### src/rtl/al422_bam_scheduler.sv
// BAM scheduler for an AL422-fed LED panel: steps (row, plane) reads,
// overlaps shifting of the next plane with display of the current one.
module al422_bam_scheduler #(
    parameter int ROW_COUNT   = 16,
    parameter int BIT_DEPTH   = 8,
    parameter int BASE_DELAY  = 64,
    parameter int LATCH_WIDTH = 2
) (
    input  logic                         in_clk,
    input  logic                         in_nrst,
    input  logic                         enable,
    input  logic                         stage_busy,
    input  logic                         stage_row_ready,
    output logic                         module_start,
    output logic [2:0]                   bit_counter,
    output logic                         from_zero_address,
    output logic [$clog2(ROW_COUNT)-1:0] row_addr,
    output logic                         led_latch,
    output logic                         led_oe_n,
    output logic                         frame_done
);
    localparam int RW = $clog2(ROW_COUNT);
    localparam int TW = $clog2((BASE_DELAY << (BIT_DEPTH - 1)) + 1);
    localparam int LW = $clog2(LATCH_WIDTH + 1);

    typedef enum logic [2:0] {
        IDLE,
        START,
        WAIT_BUSY,
        SHIFT,
        BLANK,
        LATCH,
        DRAIN
    } state_t;

    state_t        state;
    state_t        state_nxt;
    logic [TW-1:0] timer;
    logic [RW-1:0] cur_row;
    logic [2:0]    cur_bit;
    logic [LW-1:0] latch_cnt;
    logic          latch_last;
    logic          last_plane;
    logic          frame_end;
    logic          timer_zero;

    assign timer_zero = (timer == '0);
    assign latch_last = (state == LATCH) &&
                        (latch_cnt == LW'(LATCH_WIDTH - 1));
    assign last_plane = (cur_row == RW'(ROW_COUNT - 1)) &&
                        (cur_bit == 3'(BIT_DEPTH - 1));
    assign frame_end  = latch_last && last_plane;

    always_ff @(posedge in_clk or negedge in_nrst) begin
        if (!in_nrst) begin
            state <= IDLE;
        end else begin
            state <= state_nxt;
        end
    end

    always_comb begin
        state_nxt = state;
        unique case (state)
            IDLE:      if (enable) state_nxt = START;
            START:     state_nxt = WAIT_BUSY;
            WAIT_BUSY: if (stage_busy) state_nxt = SHIFT;
            SHIFT: begin
                if (!stage_busy && stage_row_ready && timer_zero)
                    state_nxt = BLANK;
            end
            BLANK:     state_nxt = LATCH;
            LATCH: begin
                if (latch_last)
                    state_nxt = (frame_end && !enable) ? DRAIN : START;
            end
            DRAIN:     if (timer_zero) state_nxt = IDLE;
            default:   state_nxt = IDLE;
        endcase
    end

    always_comb begin
        module_start      = (state == START);
        from_zero_address = (state == START) &&
                            (cur_row == '0) && (cur_bit == '0);
        bit_counter       = cur_bit;
        led_latch         = (state == LATCH);
        frame_done        = frame_end;
        // Timer is cleared asynchronously, so reset blanks at once
        led_oe_n          = timer_zero;
    end

    always_ff @(posedge in_clk or negedge in_nrst) begin
        if (!in_nrst) begin
            timer     <= '0;
            cur_row   <= '0;
            cur_bit   <= '0;
            latch_cnt <= '0;
            row_addr  <= '0;
        end else begin
            if (latch_last) begin
                timer <= TW'(BASE_DELAY) << cur_bit;
            end else if (!timer_zero) begin
                timer <= timer - TW'(1);
            end

            if (state == LATCH) begin
                latch_cnt <= latch_cnt + LW'(1);
            end else begin
                latch_cnt <= '0;
            end

            if (state == BLANK) begin
                row_addr <= cur_row;
            end

            if (state == IDLE && enable) begin
                cur_row <= '0;
                cur_bit <= '0;
            end else if (latch_last) begin
                if (cur_bit == 3'(BIT_DEPTH - 1)) begin
                    cur_bit <= '0;
                    cur_row <= (cur_row == RW'(ROW_COUNT - 1)) ?
                               '0 : cur_row + RW'(1);
                end else begin
                    cur_bit <= cur_bit + 3'd1;
                end
            end
        end
    end
endmodule

### config.mk
export PLATFORM = ihp-sg13g2
export DESIGN_NAME = al422_bam_scheduler
export DESIGN_NICKNAME = d
export VERILOG_FILES = /design/src/rtl/al422_bam_scheduler.sv
export SDC_FILE = /design/constraint.sdc
export NUM_CORES = 1
export LEC_CHECK = 0
export BUFFER_PORTS_ARGS = -buffer_cell sg13g2_buf_2
export CAP_MARGIN = 40
export CORE_MARGIN = 22
export CORE_UTILIZATION = 40
export DETAILED_ROUTE_END_ITERATION = 12
export PLACE_DENSITY = 0.57
export SLEW_MARGIN = 10
export SYNTH_ARGS = -nofsm -noshare
export SYNTH_HDL_FRONTEND = slang
export SYNTH_SLANG_ARGS = --single-unit
### constraint.sdc
create_clock -name in_clk -period 1.3 [get_ports in_clk]
set_input_delay 0.195 -clock in_clk [delete_from_list [all_inputs] [get_ports in_clk]]
set_output_delay 0.195 -clock in_clk [all_outputs]
set_load 0.05 [all_outputs]
==> results.sh, run 1 <==
export IMPL_failed_checks="negative setup slack"
export IMPL_critPathLaunchType="flop"
export IMPL_p_leak_nw=241
export IMPL_worstSetupEndpointType="output pin"
export IMPL_avgSynthCellArea_um2=16.7
export IMPL_dp_hpwl_um=4040
export IMPL_dr_wl_metal3_um=2420
export IMPL_wire_per_inst_um=23.1
export IMPL_fanout_violations=0
export IMPL_cts_hold_buf=0
export IMPL_fmax_mhz=767
export IMPL_cts_root_buf="buf_4"
export IMPL_wl_um=5440
export IMPL_hold_slack_ns=0.211
export IMPL_ios=17
export IMPL_place_area_um2=3200
export IMPL_max_vdd_ir_drop_mv=8.02
export IMPL_maxSlewHeadroom_pct=89.1
export IMPL_area_growth_pct=19.4
export IMPL_crit_start="timer[0]"
export IMPL_period_share_pct=100
export IMPL_drc=0
export IMPL_die_h_um=130
export IMPL_reg2regPathDepth=7
export IMPL_timing_rr_start="timer[0]"
export IMPL_fin_skew_ns=0.00423
export IMPL_place_gp_congestion=0.516
export IMPL_drive_above_1_share_pct=19.1
export IMPL_synth_comb_area_leader="simple AND/OR/NAND/NOR gates"
export IMPL_wl_metal2_um=2910
export IMPL_die_w_um=130
export IMPL_metal4_length_um=105
export IMPL_min_period_ns=1.30
export IMPL_grt_pass1_wl_um=8910
export IMPL_netlist_area_um2=2980
export IMPL_worst_slew_pin_slew_ns=0.273
export IMPL_crit_type="reg -> out"
export IMPL_r2r_end="timer[5]"
export IMPL_rrSetupSlack_ns=0.07
export IMPL_viasPerCell=6.18
export IMPL_final_util_pct=49.8
export IMPL_syn_nets=183
export IMPL_fillers=423
export IMPL_synth_seq_area_share_pct=49.4
export IMPL_ant_nets=0
export IMPL_stdcell_area_um2=3560
export IMPL_place_inst=208
export IMPL_yosys_area_share_simple_pct=25.8
export IMPL_yosys_warnings=1
export IMPL_cts_buffer_depth=2
export IMPL_maxCapViolations=0
export IMPL_worstPathMaxFanout=4
export IMPL_grt_pass1_vias=1442
export IMPL_status="finished with violations"
export IMPL_port_buffers=16
export IMPL_clk_latency_ns=0.22
export IMPL_setup_violations=1
export IMPL_final_cells=235
export IMPL_synth_compound_area_share_pct=9.56
export IMPL_worstPathArrival_ns=1.11
export IMPL_dp_slack_ns=0.0593
export IMPL_grt_overflow_total=0
export IMPL_synth_xor_area_share_pct=5.85
export IMPL_cts_tree="done"
export IMPL_fin_ws_ns=-0.00313
export IMPL_hp_class="in -> async"
export IMPL_first_pass_iters=4
export IMPL_grt_setup_unrepaired="yes"
export IMPL_clk_pin_slew_ns=0.04
export IMPL_p_per_area_nw_per_um2=886
export IMPL_well_tap_count=0
export IMPL_vias=1453
export IMPL_cts_buffers=9
export IMPL_finalPower_mw=3.15
export IMPL_die_area_um2=17000
export IMPL_synth_seq_cells=30
export IMPL_htreeDepth=3
export IMPL_worstPathRequired_ns=1.11
export IMPL_dr_first_iter_drc_count=83
export IMPL_rows=22
export IMPL_synthCells=178
export IMPL_setup_tns_ns=-0.00313
export IMPL_netlist_cell_type_count=28
export IMPL_n_antenna_cell=0
export IMPL_cts_sinks=30
export IMPL_grt_usage_pct=4.63
export IMPL_hold_viol=0
export IMPL_grt_max_degree=9
export IMPL_drv_slew=0
export IMPL_start_util_pct=41.7
export IMPL_core_region_area_um2=7150
export IMPL_antenna_found_initial=0
export IMPL_highest_layer="Metal4"
export IMPL_nNetsFinal=235
export IMPL_synth_mux_area_share_pct=4.27
power by group:
group	switching (mW)	internal, mW
Combinational	0.495	0.363
Sequential	0.134	1.61
Clock	0.244	0.301
Total	0.873	2.28
per-layer routing:
metal | up-vias | global-route usage [%]
Metal1 | 754 | -
Metal2 | 672 | 11.7
Metal3 | 27 | 7.32
Metal4 | 0 | 0
Metal5 | - | 0
worst max path at each step:
stage | to | cells past startpoint
after floorplan | frame_done | 4
after global placement | led_oe_n | 5
after detailed placement | led_oe_n | 5
after CTS | led_oe_n | 5
after global routing | led_oe_n | 5
final | led_oe_n | 5
cells in the mapped netlist:
master,n,area [µm²]
dfrbpq_1,30,1470
nor2_1,21,152
o21ai_1,16,145
nand2_1,13,94.3
nor3_1,8,72.6
inv_1,7,38.1
mux2_1,7,127
xnor2_1,7,102
a21oi_1,6,54.4
nor2b_1,6,54.4
nor4_1,6,65.3
nand3b_1,5,63.5
or4_1,5,72.6
xor2_1,5,72.6
buf_4,4,58.1
nand2b_1,4,36.3
nand3_1,4,36.3
or2_1,4,36.3
a21o_1,3,38.1
a22oi_1,3,32.5
buf_1,3,21.8
nand4_1,3,32.7
and2_1,2,18.1
or2_2,2,21.8
a221oi_1,1,14.5
and3_1,1,12.7
buf_8,1,23.6
inv_4,1,10.9
area by class of cell:
cell class	instances	area, µm²	area share (%)
clock buffer	14	167	4.69
inverter	8	50.8	1.43
clock inverter	2	10.9	0.306
multi-input combinational	132	1390	39.0
sequential	30	1480	41.5
timing repair buffer	49	464	13.1
placed cells by master, fill, tap and decap left out, types with 6 or more instances in the layout:
master    netlist  routed
inv_1           7       8
nand2_1        13      12
a21oi_1         6       6
mux2_1          7       7
xnor2_1         7       7
dfrbpq_1       30      27
nor2_1         21      19
nor3_1          8       7
o21ai_1        16      16
buf_2           0      18
buf_1           3      31
buf_4           4      12
kinds of logic after synthesis:
logic type             after synthesis
buffers and inverters               16
XOR/XNOR                            12
flip-flops                          30
multiplexers                         7
AND/OR/NAND/NOR                     84
AO/OA/AOI/OAI                       29
flip-flops by register name, summed over array words and instances, names as in the netlist:
register	cells
bit_counter	3
cur_row	4
state	3
row_addr	4
timer	14
latch_cnt	2
critical path: stages, from the launching register on:
cell	delay, ns
dfrbpq_1	0.18
or4_1	0.23
or4_1	0.18
or2_2	0.16
inv_4	0.05
buf_16	0.08
timing repair:
action,in CTS,in global routing
resized for setup,5,13
setup buffers,5,6
pin swaps,5,2
endpoints found under the setup margin,4,11
gates cloned,0,0
No activity file was read; power rests on OpenSTA's default activity.
==> run 2, diff against run 1 <==
--- a/config.mk
+++ b/config.mk
@@ -7,6 +7,7 @@
 export LEC_CHECK = 0
 export BUFFER_PORTS_ARGS = -buffer_cell sg13g2_buf_2
 export CAP_MARGIN = 40
+export CORE_ASPECT_RATIO = 0.6
 export CORE_MARGIN = 22
 export CORE_UTILIZATION = 40
 export DETAILED_ROUTE_END_ITERATION = 12
==> results.sh, run 2 (synthesis gave the netlist of run 1 again) <==
export IMPL_well_tap_count=0
export IMPL_wl_um=5960
export IMPL_htreeDepth=3
export IMPL_cp_slowest_stage_delay_ns=0.20
export IMPL_grt_usage_pct=4.68
export IMPL_grt_pass1_vias=1403
export IMPL_clk_pin_slew_ns=0.04
export IMPL_core_region_area_um2=7130
export IMPL_final_cell_mix="33 x buf_1, 24 x dfrbpq_1, 19 x nor2_1"
export IMPL_min_period_ns=1.32
export IMPL_fanout_violations=0
export IMPL_worstSetupEndpointType="output pin"
export IMPL_place_inst=207
export IMPL_nNetsFinal=236
export IMPL_cts_tree="done"
export IMPL_reg2regPathDepth=7
export IMPL_final_util_pct=50.6
export IMPL_power_switching_mw=0.915
export IMPL_p_clk_share_pct=16.7
export IMPL_die_w_um=155
export IMPL_cts_sinks=30
export IMPL_rrSetupSlack_ns=0.02
export IMPL_grt_overflow_total=0
export IMPL_hp_class="in -> async"
export IMPL_pwr_share_seq_pct=54.2
export IMPL_setup_tns_ns=-0.0223
export IMPL_dp_hpwl_um=4290
export IMPL_antenna_found_initial=0
export IMPL_viasPerCell=6.17
export IMPL_final_cells=236
export IMPL_p_leak_nw=243
export IMPL_grt_pass1_wl_um=8960
export IMPL_worstPathArrival_ns=1.13
export IMPL_drv_slew=0
export IMPL_fin_skew_ns=0.00819
export IMPL_power_frac_comb_pct=29.0
export IMPL_cts_root_buf="buf_4"
export IMPL_rows=17
export IMPL_max_vdd_ir_drop_mv=6.24
export IMPL_worstPathRequired_ns=1.11
export IMPL_setup_violations=1
export IMPL_hold_viol=0
export IMPL_clk_latency_ns=0.22
export IMPL_n_antenna_cell=0
export IMPL_p_per_area_nw_per_um2=896
export IMPL_r2r_end="timer[12]"
export IMPL_dr_first_iter_drc_count=113
export IMPL_worstPathMaxFanout=5
export IMPL_cts_buffer_depth=2
export IMPL_cts_hold_buf=0
export IMPL_ant_nets=0
export IMPL_die_area_um2=17200
export IMPL_grt_max_degree=9
export IMPL_period_share_pct=102
export IMPL_area_growth_pct=21.1
export IMPL_fillers=395
export IMPL_maxCapViolations=0
export IMPL_place_area_um2=3190
export IMPL_drc=0
export IMPL_status="finished with violations"
export IMPL_failed_checks="negative setup slack"
export IMPL_first_pass_iters=4
export IMPL_cts_buffers=9
export IMPL_timing_rr_start="timer[5]"
export IMPL_worst_slew_pin_slew_ns=0.245
export IMPL_crit_type="reg -> out"
export IMPL_crit_family="simple AND/OR/NAND/NOR gates"
export IMPL_largestRegisters="timer x14, cur_row x4, row_addr x4"
export IMPL_path_buf_inv=2
export IMPL_crit_chain="or4_1, or4_1, or2_2, inv_4, buf_8"
export IMPL_grt_setup_unrepaired="yes"
export IMPL_critPathLaunchType="flop"
export IMPL_die_h_um=111
export IMPL_crit_top_cell="or4_1"
export IMPL_wire_per_inst_um=25.2
export IMPL_stdcell_area_um2=3610
export IMPL_regMostFlops="timer"
export IMPL_final_common_cell="buf_1"
export IMPL_swShare_pct=28.3
export IMPL_hold_slack_ns=0.207
export IMPL_p_int_mw=2.32
export IMPL_drive_above_1_share_pct=20.8
export IMPL_critical_path_slowest_cell="or4_1"
export IMPL_place_gp_congestion=0.479
export IMPL_start_util_pct=41.8
export IMPL_largest_register_ffs=14
export IMPL_vias=1457
export IMPL_fmax_mhz=756
export IMPL_ios=17
export IMPL_fin_ws_ns=-0.0223
export IMPL_port_buffers=16
export IMPL_maxSlewHeadroom_pct=90.2
## run 2: cell count changes in the layout (fill, tap and decap cells not counted), sizes merged
cell,before,now
buf,63,64
## run 2: how the worst max path moves through the flow
stage,slack [ns],cells past startpoint,startpoint,endpoint
floorplan,0.03,4,bit_counter[1],frame_done
global placement,0.07,5,timer[0],led_oe_n
detailed placement,0.02,5,timer[0],led_oe_n
CTS,-0.02,5,timer[5],led_oe_n
global route,-0.07,5,timer[5],led_oe_n
finish,-0.02,5,timer[5],led_oe_n
## run 2: timing repair
action | in CTS | in global routing
cloned | 0 | 0
setup endpoints to repair | 4 | 13
hold endpoints to repair | 0 | 0
resized for setup | 7 | 19
pin swaps | 6 | 12
setup buffers | 6 | 8
## run 2: per-layer routing
layer / up-vias / part of all wire (%) / wire [µm] / global-route usage, %
Metal1: 757 / - / - / -
Metal2: 677 / 51 / 3040 / 11.0
Metal3: 23 / 47 / 2810 / 8.02
Metal4: 0 / 1.8 / 109 / 0
Metal5: - / 0 / 0 / 0
## run 2: power by group through the flow
stage,Sequential [mW],Combinational (mW),Clock [mW]
CTS,1.75,0.839,0.548
finish,1.75,0.938,0.541
global placement,1.75,0.799,0
global route,1.77,1.02,0.588
floorplan,1.84,0.521,0
detailed placement,1.76,0.806,0
## run 2: final cells by class
class,instances,area [µm²],share of cell area [%]
multi-input combinational,132,1410,39.2
inverter,8,49.0,1.36
sequential,30,1480,41.0
timing repair buffer,50,486,13.5
clock inverter,2,10.9,0.302
clock buffer,14,167,4.63
## run 2: worst reg2reg max path: cells and delay by family, from the launching register on
family                 cells  stage delay, ns
AOI/OAI and AO/OA          1            0.05
buffers and inverters      2            0.18
muxes                      1            0.15
and+or+nand+nor            3            0.59
DFF                        1            0.19
## run 2: through the flow
step | total power, mW | setup slack, ns
floorplan | 2.36 | 0.0263
global placement | 2.55 | 0.0700
detailed placement | 2.57 | 0.0160
CTS | 3.13 | -0.0237
global route | 3.38 | -0.0732
finish | 3.23 | -0.0223
